$ cat src/rtl/serial_adder_pkg.sv
// Shared definitions for the bit-serial adder: FSM state encoding and default width.
package serial_adder_pkg;

    localparam int DEFAULT_WIDTH = 8;

    typedef enum logic [1:0] {
        IDLE = 2'd0,
        RUN  = 2'd1,
        DONE = 2'd2
    } state_e;

endpackage

$ cat src/rtl/serial_adder_fa_bit.sv
// One-bit combinational full-adder slice used by the serial adder datapath.
module fa_bit (
    input  logic a,
    input  logic b,
    input  logic cin,
    output logic s,
    output logic cout
);

    assign s    = a ^ b ^ cin;
    assign cout = (a & b) | (cin & (a ^ b));

endmodule

$ cat src/rtl/serial_adder.sv
// Bit-serial adder: {carry_out, sum} = a + b + carry_in, LSB first, one bit per clock.
// Optional SERIAL_ADDER_SUB_EN adds a 'sub' port that computes a - b (carry_out=1 means no borrow).
module serial_adder
    import serial_adder_pkg::*;
#(
    parameter  int WIDTH = DEFAULT_WIDTH,
    localparam int CNT_W = $clog2(WIDTH)
) (
    input  logic             clk,
    input  logic             rst,
    input  logic             start,
    input  logic [WIDTH-1:0] a,
    input  logic [WIDTH-1:0] b,
    input  logic             carry_in,
`ifdef SERIAL_ADDER_SUB_EN
    input  logic             sub,
`endif
    output logic             busy,
    output logic             done,
    output logic [WIDTH-1:0] sum,
    output logic             carry_out
);

    localparam logic [CNT_W-1:0] LAST_BIT = CNT_W'(WIDTH - 1);

    state_e           state_q,  state_d;
    logic [WIDTH-1:0] a_sh_q,   a_sh_d;
    logic [WIDTH-1:0] b_sh_q,   b_sh_d;
    logic [WIDTH-1:0] sum_sh_q, sum_sh_d;
    logic [WIDTH-1:0] sum_q,    sum_d;
    logic [CNT_W-1:0] cnt_q,    cnt_d;
    logic             carry_q,  carry_d;
    logic             cout_q,   cout_d;
    logic             busy_q,   busy_d;
    logic             done_q,   done_d;

    logic [WIDTH-1:0] b_load;
    logic             carry_load;
    logic             fa_s;
    logic             fa_cout;

`ifdef SERIAL_ADDER_SUB_EN
    // Subtraction is a + ~b + 1; the forced carry replaces carry_in.
    assign b_load     = sub ? ~b : b;
    assign carry_load = sub ? 1'b1 : carry_in;
`else
    assign b_load     = b;
    assign carry_load = carry_in;
`endif

    fa_bit u_fa (
        .a    (a_sh_q[0]),
        .b    (b_sh_q[0]),
        .cin  (carry_q),
        .s    (fa_s),
        .cout (fa_cout)
    );

    always_comb begin
        state_d  = state_q;
        a_sh_d   = a_sh_q;
        b_sh_d   = b_sh_q;
        sum_sh_d = sum_sh_q;
        sum_d    = sum_q;
        cnt_d    = cnt_q;
        carry_d  = carry_q;
        cout_d   = cout_q;

        case (state_q)
            IDLE, DONE: begin
                if (start) begin
                    a_sh_d  = a;
                    b_sh_d  = b_load;
                    carry_d = carry_load;
                    cnt_d   = '0;
                    state_d = RUN;
                end else begin
                    state_d = IDLE;
                end
            end
            RUN: begin
                a_sh_d   = a_sh_q >> 1;
                b_sh_d   = b_sh_q >> 1;
                sum_sh_d = {fa_s, sum_sh_q[WIDTH-1:1]};
                carry_d  = fa_cout;
                cnt_d    = cnt_q + CNT_W'(1);
                // Public result only changes on the DONE entry edge.
                if (cnt_q == LAST_BIT) begin
                    state_d = DONE;
                    sum_d   = sum_sh_d;
                    cout_d  = fa_cout;
                end
            end
            default: state_d = IDLE;
        endcase

        busy_d = (state_d == RUN);
        done_d = (state_d == DONE);
    end

    always_ff @(posedge clk) begin
        if (rst) begin
            state_q <= IDLE;
            busy_q  <= 1'b0;
            done_q  <= 1'b0;
            sum_q   <= '0;
            cout_q  <= 1'b0;
            carry_q <= 1'b0;
            cnt_q   <= '0;
        end else begin
            state_q <= state_d;
            busy_q  <= busy_d;
            done_q  <= done_d;
            sum_q   <= sum_d;
            cout_q  <= cout_d;
            carry_q <= carry_d;
            cnt_q   <= cnt_d;
        end
    end

    // Operand and partial-sum shifters are pure datapath and are reloaded on every start.
    always_ff @(posedge clk) begin
        a_sh_q   <= a_sh_d;
        b_sh_q   <= b_sh_d;
        sum_sh_q <= sum_sh_d;
    end

    assign busy      = busy_q;
    assign done      = done_q;
    assign sum       = sum_q;
    assign carry_out = cout_q;

endmodule
$ cat config.mk
export PLATFORM = asap7
export DESIGN_NAME = serial_adder
export DESIGN_NICKNAME = d
export VERILOG_FILES = /design/src/rtl/serial_adder_pkg.sv /design/src/rtl/serial_adder_fa_bit.sv /design/src/rtl/serial_adder.sv
export SDC_FILE = /design/constraint.sdc
export NUM_CORES = 1
export LEC_CHECK = 0
export ABC_AREA = 1
export BUFFER_PORTS_ARGS = -buffer_cell BUFx2_ASAP7_75t_R
export CORE_UTILIZATION = 45
export CORNER = WC
export DETAILED_ROUTE_END_ITERATION = 10
export GPL_TIMING_DRIVEN = 1
export PLACE_DENSITY = 0.67
export REMOVE_ABC_BUFFERS = 1
export SYNTH_ARGS = -nofsm -noshare
export SYNTH_HDL_FRONTEND = slang
export SYNTH_SLANG_ARGS = --single-unit
$ cat constraint.sdc
# times in ps, capacitances in fF
create_clock -name clk -period 500 [get_ports clk]
set_input_delay 25 -clock clk [delete_from_list [all_inputs] [get_ports clk]]
set_output_delay 25 -clock clk [all_outputs]
set_load 1 [all_outputs]
After elaboration in Yosys (flattened, before gate mapping)
Cells that the tools add are included.
Operators by class
  muxes and demuxes: 11
  reductions and logical operators: 5
  bitwise operators: 5
  eq/ne operators: 6
  $add $sub $neg: 1
Operators by type and width (number)
  one-hot mux 8 bit (2 select lines): 2
  two-way mux 8 bit: 2
  one-hot mux 3 bit (2 select lines): 1
  equality test 2 x 1 -> 1 bit (second input constant): 2
  equality test 2 bit (second input constant): 2
  one-hot mux 2 bit (2 select lines): 1
  AND reduction 2 bit: 2
  adder 3 x 1 -> 3 bit (second input constant): 1
  equality test 3 bit (second input constant): 1
  two-way mux 3 bit: 1
  AND 1 bit: 2
  zero test 2 bit: 1
  two-way mux 1 bit: 2
  two-way mux 2 bit: 1
  inequality test 2 bit (second input constant): 1
  one-hot mux 1 bit (2 select lines): 1
  nonzero test 2 bit: 1
  OR reduction 2 bit: 1
  XOR 1 bit: 2
  OR 1 bit: 1
Word-level totals
  input bits: 20
  output and inout bits: 11
  logic and storage cells: 38
  flip-flop bits (word level): 41

Logic depth before layout (Yosys ltp)
Gate-level depths: netlist of the first run.
  depth in word-level cells: 4
  depth in mapped cells: 6
  mapped depth without buffers: 5

By module
A second synthesis of the first run with hierarchy kept.
Unflattened totals
  cells, all modules: 191
  area total of the unflattened synthesis: 26.317 µm²
By module, submodules not included
  serial_adder: times used 1, area an instance 25.967 µm², seq. area each 11.081 µm², cells an instance 188
  fa_bit: times used 1, area an instance 0.350 µm², seq. area each 0.000 µm², cells an instance 3

Least setup slack after synthesis of the first run
Ideal clock, no wire load.
  path type: register to register
  start point: register busy (netlist name)
  end point: register a_sh_q[0]
  setup slack: 186.6 ps
  data arrival time: 283.5 ps
  library setup time: 29.9 ps
  clock period less this slack: 313.4 ps
  buffers on the path: 1
  data required time: 470.1 ps
  cell stages (with the launch flop): 6
  cells stage by stage: DFFHQNx1 > AND2x2 > NOR2x2 > INVx4 > BUFx12f > OAI21x1
RTL lines
  end signal: assignment: line serial_adder.sv:123  | a_sh_q <= a_sh_d;
  end: declaration: line serial_adder.sv:27  | logic [WIDTH-1:0] a_sh_q, a_sh_d;

==> results by group, run 1 <==
Power
  – Combinational power share: around 23%
  – Clk network pwr share: 23.1%
  – Seq pwr share: 54.2%
  – Worst VDD drop: 1.40 mV
  – Leakage Power: around 340 nW
  – Pwr Density: roughly 5600 nW/um^2
  – Cell-internal power: 0.124 mW
  – Net Sw Power: between 0.05 and 0.06 mW
  – Switching part of the total: 29.7%

Clocking
  – Clk root buf: BUFx2
  – Clock-pin slew on the worst setup and hold paths: about 56 ps
  – Clk buf depth: 2
  – Hold-fix buffers, CTS: 35
  – H-tree Lvls: 2
  – CTS buffer count: 5
  – Clk sink count: 38
  – Clock latency on the worst-skew pair: just under 80 ps
  – Setup bufs post-CTS: 0
  – CTS tree: built
  – Post-CTS sizing: 0

Finish
  – Final Util: 58.0%
  – Most common cell after layout, fill and taps aside: BUFx2
  – Most frequent cells in the layout: BUFx2, INVx1, DFFHQNx1
  – # nets final: 272
  – Share of layout cells above drive strength 1: approximately a third
  – # diodes: 0
  – Area of the multi-input gates: roughly 11 um^2
  – FF/Latch Area: 11.1 um^2
  – P&R area growth vs syn: 24.2%
  – # fillers: 290
  – Final Cell Area: ~32 um^2

Route
  – Vias per cell: roughly 5.5
  – Wl on M2: approximately 150 um
  – DR WL M3: about 170 um
  – Drt total wl: between 300 and 400 um
  – DRC: 0
  – Initial DRC count: 6
  – WL M4: between 30 and 40 um
  – Vias post-DR: roughly 1.7k
  – Drt pass-1 iters: 2
  – Antenna viol nets, final: 0
  – Avg WL per Cell: between 1 and 1.5 um

Critical path
  – Crit path cell chain: NOR2x2 > BUFx3 > NAND3x1 > AOI21x1
  – Startpoint types: flop
  – CP endpoint kind: flop
  – Worst R2R Path Depth: 4
  – Setup CP Type: flop to flop
  – Reg2Reg Setup Slack: 138 ps
  – RR Startpoint: busy$_SDFF_PP0_
  – Family with the most delay on the worst path: flip-flops
  – Reg-to-Reg End: sum[5]$_SDFFE_PP0P_
  – Slowest-stage cell, CP: DFFHQNx1
  – Crit Path Max Fanout: 14
  – Crit path arrival time: approximately 420 ps
  – Worst Path Buf+Inv: 1
  – Worst path max stage delay: between 100 and 150 ps
  – Worst EP required: ~550 ps

Timing
  – TNS Setup: 0 ps
  – Slew at the pin with the worst max-slew slack: between 200 and 250 ps
  – Tcrit/Tclk final: between 70% and 80%
  – Final Max Tran Viols: 0
  – Slew HR: 36.9%
  – RSZ-0062 raised after global routing: no
  – Final hold violation count: 0
  – Final Setup Violations: 0
  – WHS: roughly 18 ps
  – FMAX: ~2.8 GHz
  – Worst Slack Setup Final: between 100 and 150 ps
  – Clk_skew: about 9.3 ps
  – Min Tclk post-route: roughly 360 ps

GRT
  – First-pass GRT wire length: between 600 and 700 um
  – Vias in the first global route: about 1.7k
  – Largest net degree at the start of global routing: 27
  – GRT Total Usage: 5.77%
  – Remaining global-route overflow: 0

Worst hold path
  – Hold Path Class: primary input to flop
  – Hold path cells: 5
  – Hold Path Sink: a_sh_q[5]$_DFFE_PP_
  – Hold_sp: a[5]

Synth
  – Syn Std Cell Area: approximately 26 um^2
  – Synth cell types: 23
  – Synthesis-stage register bit count: 38
  – Mapped Cells: between 150 and 200
  – Synthesized area per cell: 0.137 um^2
  – Seq/Total Area, Yosys: a little over two fifths
  – Synthesis Warnings: 1

Die
  – Die Area: roughly 91 um^2
  – Rows: 27
  – Die width: roughly 9.5 um
  – Initial Util: 46.7%
  – Core footprint: about 55 um^2
  – I/O Pins: 31
  – Die H: 9.54 um

Place
  – Port buffer count: 30
  – Gpl congestion: about 0.49
  – Post-DP Area: between 20 and 30 um^2
  – Post-DP HPWL: ~270 um
  – DP Worst Slack: 147 ps

Outcome
  – Status: finished clean

Job
  – Max_cap viols: 0
## cells in the mapped netlist
cell | count | area [um^2]
INVx1 | 40 | 1.75
DFFHQNx1 | 38 | 11.1
OAI21x1 | 24 | 2.80
AOI22x1 | 15 | 2.19
AOI21x1 | 14 | 1.63
AO21x1 | 11 | 0.962
NAND3x1 | 9 | 1.44
NOR2x1 | 9 | 0.787
BUFx3 | 5 | 0.437
AND3x1 | 3 | 0.262
BUFx2 | 3 | 0.219
NAND2x1 | 3 | 0.262
NAND2x2 | 2 | 0.292
NOR2x2 | 2 | 0.292
AND2x2 | 1 | 0.0875
BUFx12f | 1 | 0.262
BUFx4f | 1 | 0.117
FAx1 | 1 | 0.204
INVx2 | 1 | 0.0583
INVx3 | 1 | 0.0729
INVx4 | 1 | 0.0875
NOR3x1 | 1 | 0.160
OA21x2 | 1 | 0.102
## logic make-up after synthesis
family                     share of synthesized area (%)
and+or+nand+nor                                     14.0
DFF                                                 43.4
adders and majority gates                          0.799
AOI/OAI and AO/OA                                   30.1
buffers and inverters                               11.8
## worst max path at each step
stage               cells after the start                   to  slack [ps]            start
floorplan                               5  a_sh_q[0]$_DFFE_PP_         139  done$_SDFF_PP0_
global placement                        4      busy$_SDFF_PP0_         150  busy$_SDFF_PP0_
detailed placement                      4      busy$_SDFF_PP0_         147  busy$_SDFF_PP0_
CTS                                     4  sum[5]$_SDFFE_PP0P_         139  busy$_SDFF_PP0_
global route                            4  sum[5]$_SDFFE_PP0P_         123  busy$_SDFF_PP0_
finish                                  4  sum[5]$_SDFFE_PP0P_         138  busy$_SDFF_PP0_
## worst min-delay path, cell delays in order
cell and delay [ps]:
BUFx2 23, BUFx2 26, BUFx2 27, AOI22x1 14
OAI21x1 11
## state kept, by name (all words and copies together), names as in the netlist
| name | count |
|---|---|
| a_sh_q | 8 |
| b_sh_q | 8 |
| sum | 8 |
| sum_sh_q | 7 |
| cnt_q | 3 |
| busy | 1 |
| carry_out | 1 |
| carry_q | 1 |
| done | 1 |
## cell type report
cell class                      count  area share, %
Inverter                           43           6.20
Tap cell                           54           4.96
Multi-Input combinational cell     96           36.1
Timing Repair Buffer               67           15.4
Clock buffer                        8           2.39
Sequential cell                    38           34.9
## metal layers
metal	vias up	track usage, %
M1	726	-
M2	872	11.9
M3	61	11.2
M4	18	2.71
M5	2	2.54
M6	0	0
M7	-	0
## power groups by stage
stage          Clock [mW]  Combinational [mW]  Sequential [mW]
4_1_cts            0.0417              0.0404           0.0962
3_3_place_gp            0              0.0365           0.0992
3_5_place_dp            0              0.0367           0.0994
5_1_grt            0.0432              0.0426           0.0970
2_1_floorplan           0              0.0306           0.0987
6_report           0.0410              0.0402           0.0962
## metrics by stage
| step | total power, mW | std cells |
|---|---|---|
| final | 0.177 | 306 |
| after global routing | 0.183 | 306 |
| after CTS | 0.178 | 306 |
| after detailed placement | 0.136 | 263 |
| after global placement | 0.136 | 263 |
| after floorplan | 0.129 | 177 |
No activity file was read; power rests on OpenSTA's default activity.
==> inputs of run 2 (changes only) <==
Settings changed: ABC_AREA 1 to 0.
Clock period 500 ps to 350 ps, I/O delays scaled along.
==> run 2 against run 1 <==
Compared with the run above:
- area after synthesis shrank 7.2%
- global-route usage grew 0.91 points
- sequential power grew 40%
- count of clock-buffer cells in the layout is the same
- register-to-register slack lost 110 ps
- die area shrank 5.7%
- critical endpoint is now busy
==> results by group, run 2 <==
Outcome
  – Status: finished clean

Route
  – Vias post-DR: 1691 (+0.71%)
  – Avg WL per Cell: 1.62 um (+32%)
  – Vias per cell: 6.19 (+13%)
  – Initial DRC count: 62 (+56)
  – DRC: 0 (unchanged)
  – Drt total wl: 443 um (+18%)
  – Drt pass-1 iters: 4 (+2)
  – Antenna viol nets, final: 0 (unchanged)

Synth
  – Largest family of logic cells by synthesized area: compound AO/OA/AOI/OAI gates
  – Synth cell types: 26 (+13%)
  – Synthesized area per cell: 0.145 um^2 (+5.8%)
  – Share of the synthesized area in the top cell type: 46.7% (+3.4 points)
  – Top cell type by total area after synthesis: DFFHQNx1
  – Fraction of the mapped netlist area in adder cells: 0.860% (+0.062 points)
  – Synthesis-stage register bit count: 38 (unchanged)
  – Mapped Cells: 164 (-12%)
  – Syn Std Cell Area: 23.7 um^2 (-7.2%)
  – Ys flop type: DFFHQNx1
  – Ys async rst share: 0% (unchanged)
  – Synthesis Warnings: 1 (unchanged)
  – Seq/Total Area, Yosys: 46.7% (+3.4 points)
  – Post-synthesis simple-gate area fraction: 14.3% (+0.29 points)
  – Xor/xnor share of the synthesized area: 0% (unchanged)
  – Synth top cells by count: DFFHQNx1, INVx1, AND3x1
  – Count leader, synth: DFFHQNx1
  – Complex-gate fraction of the synthesized area: 26.7% (-3.3 points)
  – Ranking of synthesized cells by area: DFFHQNx1, AND3x1, AO221x2

Critical path
  – Worst EP required: 333 ps (-221 ps)
  – Crit path cell chain: INVx2 > BUFx3 > BUFx2
  – Reg2Reg Setup Slack: 33 ps (-105 ps)
  – Family with the most delay on the worst path: buffers and inverters
  – Reg-to-Reg End: sum[1]$_SDFFE_PP0P_
  – Slowest-stage cell, CP: DFFHQNx1
  – Crit path arrival time: 315 ps (-101 ps)
  – Startpoint types: flop
  – CP endpoint kind: primary output
  – Worst path max stage delay: 109 ps (-12 ps)
  – Setup CP Type: flop to primary output
  – Crit Path Max Fanout: 11 (-3)
  – Worst R2R Path Depth: 4 (unchanged)
  – RR Startpoint: done$_SDFF_PP0_
  – Worst Path Buf+Inv: 3 (+2)

GRT
  – First-pass GRT wire length: 731 um (+8.1%)
  – Largest net degree at the start of global routing: 17 (-37%)
  – Vias in the first global route: 1614 (-6.4%)
  – GRT Total Usage: 6.67% (+0.91 points)
  – Remaining global-route overflow: 0 (unchanged)

Power
  – Worst VDD drop: 1.78 mV (+27%)
  – Leakage Power: 326 nW (-4.0%)
  – Pwr Density: 8020 nW/um^2 (+44%)

Worst hold path
  – Hold Path Class: primary input to flop
  – Hold path cells: 4 (-1)
  – Hold Path Sink: a_sh_q[5]$_DFFE_PP_
  – Hold_sp: a[5]

Die
  – I/O Pins: 31 (unchanged)
  – Rows: 26 (-3.7%)
  – Die Area: 85.7 um^2 (-5.7%)
  – Die H: 9.26 um (-2.9%)
  – Initial Util: 47.1% (+0.34 points)
  – Core footprint: 50.4 um^2 (-7.9%)
  – Die width: 9.26 um (-2.9%)

Finish
  – Final Util: 58.1% (+0.093 points)
  – # nets final: 241 (-11%)
  – Most common cell after layout, fill and taps aside: BUFx2
  – # diodes: 0 (unchanged)
  – Share of layout cells above drive strength 1: 42.5% (+9.2 points)
  – Final Cell Area: 29.3 um^2 (-7.7%)
  – Most frequent cells in the layout: BUFx2, DFFHQNx1, INVx1
  – P&R area growth vs syn: 23.5%

Clocking
  – CTS buffer count: 5 (unchanged)
  – Clock latency on the worst-skew pair: 79 ps (about the same)
  – Clk root buf: BUFx2
  – Clock-pin slew on the worst setup and hold paths: 54 ps (-2 ps)
  – Setup bufs post-CTS: 0 (unchanged)
  – H-tree Lvls: 2 (unchanged)
  – Clk buf depth: 2 (unchanged)
  – Clk sink count: 38 (unchanged)
  – CTS tree: built

Place
  – Post-DP Area: 26.9 um^2 (-5.4%)
  – Post-DP HPWL: 307 um (+13%)
  – Gpl congestion: 0.533 (+8.1%)
  – Port buffer count: 30 (unchanged)

Timing
  – Clk_skew: 7.57 ps (-1.70 ps)
  – FMAX: about 3.0 GHz
  – Slew at the pin with the worst max-slew slack: 132 ps (-69.3 ps)
  – Final Max Tran Viols: 0 (unchanged)
  – Slew HR: 58.6% (+22 points)
  – Final hold violation count: 0 (unchanged)
  – Min Tclk post-route: 332 ps
  – Tcrit/Tclk final: 94.9%
  – Final Setup Violations: 0 (unchanged)
  – RSZ-0062 raised after global routing: no

Job
  – Max_cap viols: 0 (unchanged)
==> run 2: how the worst max path moves through the flow <==
stage	end	cells after the start	startpoint
2_1_floorplan	a_sh_q[0]$_DFFE_PP_	3	busy$_SDFF_PP0_
3_3_place_gp	cnt_q[2]$_SDFFE_PP0P_	4	done$_SDFF_PP0_
3_5_place_dp	b_sh_q[3]$_DFFE_PP_	3	done$_SDFF_PP0_
4_1_cts	busy	3	busy$_SDFF_PP0_
5_1_grt	busy	3	busy$_SDFF_PP0_
6_report	busy	3	busy$_SDFF_PP0_
==> run 2: where the power goes <==
part / internal (mW) / leakage, nW / total (mW) / switching, mW
combinational: 0.0232 / 206 / 0.0450 / 0.0216
clock: 0.0235 / 10.4 / 0.0554 / 0.0319
sequential: 0.127 / 110 / 0.135 / 0.00791
==> run 2: cell families (layout without fill, tap and decap cells) <==
family,count (synthesis),in the layout
AOI/OAI and AO/OA,42,42
adders and majority gates,1,1
buffers and inverters,46,103
DFF,38,38
and+or+nand+nor,37,37
==> run 2: area by class of cell <==
class                   count  area [um^2]
multi-input cells          80         9.94
repair buffers             62         4.55
well taps                  52         1.52
inverters                  33         1.50
flip-flops and latches     38         11.1
fillers                   260         21.1
clock buffers               8        0.714
==> run 2: per-stage QoR <==
stage	cells	setup WS (ps)	hold WS (ps)	TNS [ps]	power, mW
3_5_place_dp	242	40.7	60.2	0	0.180
5_1_grt	273	1.99	6.34	0	0.242
4_1_cts	273	1.99	10.8	0	0.236
3_3_place_gp	242	47.4	59.6	0	0.179
2_1_floorplan	151	-35.1	10.5	-615	0.170
6_report	273	17.8	13.2	0	0.235
==> run 2: worst register-to-register path, stage delays in order (launching register included) <==
cell and delay (ps):
DFFHQNx1 134, INVx4 30, OR3x1 48, BUFx3 47, AOI221x1 33
==> run 2: routing by layer <==
metal / track usage [%] / vias to the layer above / wire (um)
M3: 12.9 / 102 / 215
M5: 2.76 / 0 / 19
M7: 0 / - / 0
M1: - / 688 / -
M4: 3.02 / 21 / 38
M6: 0 / 0 / 0
M2: 14.0 / 880 / 170
==> run 2: repair_timing <==
action / CTS / global route
hold endpoints to repair: 28 / 0
gates resized for setup: 0 / 1
setup endpoints to repair: 0 / 1
hold buffers: 23 / 0
==> inputs of run 3 (changes only) <==
Settings changed: BUFFER_PORTS_ARGS -buffer_cell BUFx2_ASAP7_75t_R to not set, CORE_UTILIZATION 45 to 25, DONT_BUFFER_PORTS set to 1, GPL_ROUTABILITY_DRIVEN set to 0, PLACE_DENSITY 0.67 to not set.
==> run 3 against run 2 <==
Compared with the run above:
- critical path depth did not move
- wire length fell by 5.9%
- power rose by 0.76%
- sequential cell count unchanged
- critical path type is now flop to flop
- critical endpoint is now b_sh_q[6]$_DFFE_PP_
==> results by group, run 3 (synthesis gave the netlist of run 2 again) <==
Outcome
  – Status: finished clean

Route
  – WL M4: 33 um (-13%)
  – Antenna viol nets, final: 0 (unchanged)
  – Vias per cell: 5.90 (-4.8%)
  – Vias post-DR: 1640 (-3.0%)
  – Top sig layer: M5
  – DR WL M3: 197 um (-8.4%)
  – DRC: 0 (unchanged)
  – Wl on M2: 156 um (-8.2%)
  – Drt pass-1 iters: 4 (unchanged)
  – Avg WL per Cell: 1.50 um (-7.6%)
  – Initial DRC count: 49 (-21%)
  – Drt total wl: 417 um (-5.9%)

GRT
  – First-pass GRT wire length: 688 um (-5.9%)
  – Largest net degree at the start of global routing: 19 (+2)
  – Vias in the first global route: 1644 (+1.9%)
  – Remaining global-route overflow: 0 (unchanged)
  – GRT Total Usage: 3.86% (-2.8 points)

Finish
  – # diodes: 0 (unchanged)
  – # nets final: 228 (-5.4%)
  – # fillers: 443 (+70%)
  – P&R area growth vs syn: 22.0%
  – Final Cell Area: 28.9 um^2 (-1.2%)
  – Share of layout cells above drive strength 1: 39.9% (-2.6 points)
  – Most common cell after layout, fill and taps aside: BUFx2
  – Area of the multi-input gates: 9.96 um^2 (+0.15%)
  – FF/Latch Area: 11.1 um^2 (+0.13%)
  – Most frequent cells in the layout: BUFx2, DFFHQNx1, INVx1

Critical path
  – Worst EP required: 407 ps (+74 ps)
  – Crit path capture: b_sh_q[6]$_DFFE_PP_
  – Crit Path Max Fanout: 16 (+5)
  – RR Startpoint: busy$_SDFF_PP0_
  – Reg2Reg Setup Slack: 16 ps (-17 ps)
  – CP Launch Point: busy$_SDFF_PP0_
  – Reg-to-Reg End: b_sh_q[6]$_DFFE_PP_
  – Setup CP Type: flop to flop
  – CP endpoint kind: flop
  – Startpoint types: flop
  – Worst R2R Path Depth: 3 (-1)
  – Crit path arrival time: 391 ps (+76 ps)

Clocking
  – Clk root buf: BUFx2
  – Setup bufs post-CTS: 0 (unchanged)
  – CTS buffer count: 5 (unchanged)
  – CTS tree: built
  – Clock-pin slew on the worst setup and hold paths: 53 ps (about the same)
  – Clock latency on the worst-skew pair: 78 ps (about the same)
  – Clk buf depth: 2 (unchanged)
  – H-tree Lvls: 2 (unchanged)
  – Clk sink count: 38 (unchanged)

Die
  – Die H: 11.7 um (+27%)
  – I/O Pins: 31 (unchanged)
  – Core footprint: 91.3 um^2 (+81%)
  – Die Area: 138 um^2 (+61%)
  – Die width: 11.7 um (+27%)
  – Initial Util: 26.0% (-21 points)
  – Rows: 35 (+35%)

Worst hold path
  – Hold Path Class: primary input to flop

Power
  – Worst VDD drop: 1.67 mV (-6.1%)
  – Pwr Density: 8180 nW/um^2 (+2.0%)
  – Leakage Power: 313 nW (-4.0%)

Timing
  – Clk_skew: 7.64 ps (+0.0683 ps)
  – Min Tclk post-route: 334 ps (+2.12 ps)
  – Final Setup Violations: 0 (unchanged)
  – Slew HR: 60.6% (+2.0 points)
  – Worst Slack Setup Final: 15.7 ps (-2.12 ps)
  – Tcrit/Tclk final: 95.5% (+0.60 points)
  – Slew at the pin with the worst max-slew slack: 126 ps (-6.40 ps)
  – RSZ-0062 raised after global routing: no
  – Final hold violation count: 0 (unchanged)
  – Final Max Tran Viols: 0 (unchanged)
  – FMAX: 2.99 GHz (-0.63%)

Job
  – Max_cap viols: 0 (unchanged)

Place
  – DP Worst Slack: 16.4 ps (-24.3 ps)
  – Port buffer count: 0 (-100%)
  – Post-DP Area: 25.2 um^2 (-6.4%)
  – Post-DP HPWL: 296 um (-3.6%)
run 3: how the worst min path moves through the flow:
stage	depth (start not counted)	from	slack (ps)	end
2_1_floorplan	1	rst	11	carry_out$_SDFFE_PP0P_
3_3_place_gp	1	rst	12	sum[0]$_SDFFE_PP0P_
3_5_place_dp	1	rst	12	sum[0]$_SDFFE_PP0P_
4_1_cts	3	rst	4	sum[7]$_SDFFE_PP0P_
5_1_grt	3	rst	1	done$_SDFF_PP0_
6_report	3	rst	5	sum[7]$_SDFFE_PP0P_
run 3: layout make-up:
cell class	instances	area share, %
tap	70	7.05
multi-input combinational	80	34.4
timing repair buffer	49	12.4
sequential	38	38.3
clock buffer	8	2.62
inverter	33	5.19
run 3: worst max-delay path, stage by stage (launching register included):
cell and delay, ps:
DFFHQNx2 129, NAND2x1 51, OA21x2 72, AO221x2 60
run 3: what timing repair did:
| item | in CTS | in global routing |
|---|---|---|
| endpoints found under the hold margin | 31 | 0 |
| endpoints found under the setup margin | 0 | 9 |
| resized for setup | 0 | 2 |
| hold buffers | 41 | 0 |
run 3: power by group:
part,internal (mW),total (mW),switching [mW]
clock,0.0270,0.0581,0.0311
combinational,0.0230,0.0440,0.0208
sequential,0.127,0.135,0.00796
run 3: stage by stage:
step	instances	total power, mW	utilization [%]	TNS, ps	hold slack (ps)
6_report	278	0.237	31.7	0	4.58
5_1_grt	278	0.245	31.7	0	1.23
3_3_place_gp	229	0.175	27.5	0	11.6
4_1_cts	278	0.238	31.7	0	3.54
2_1_floorplan	151	0.170	-	-615	10.5
3_5_place_dp	229	0.176	27.5	0	12.0
run 3: layer usage:
metal	vias up	track usage [%]
M7	-	0
M6	0	0
M5	0	2.39
M4	27	1.32
M3	76	7.56
M2	875	7.73
M1	662	-
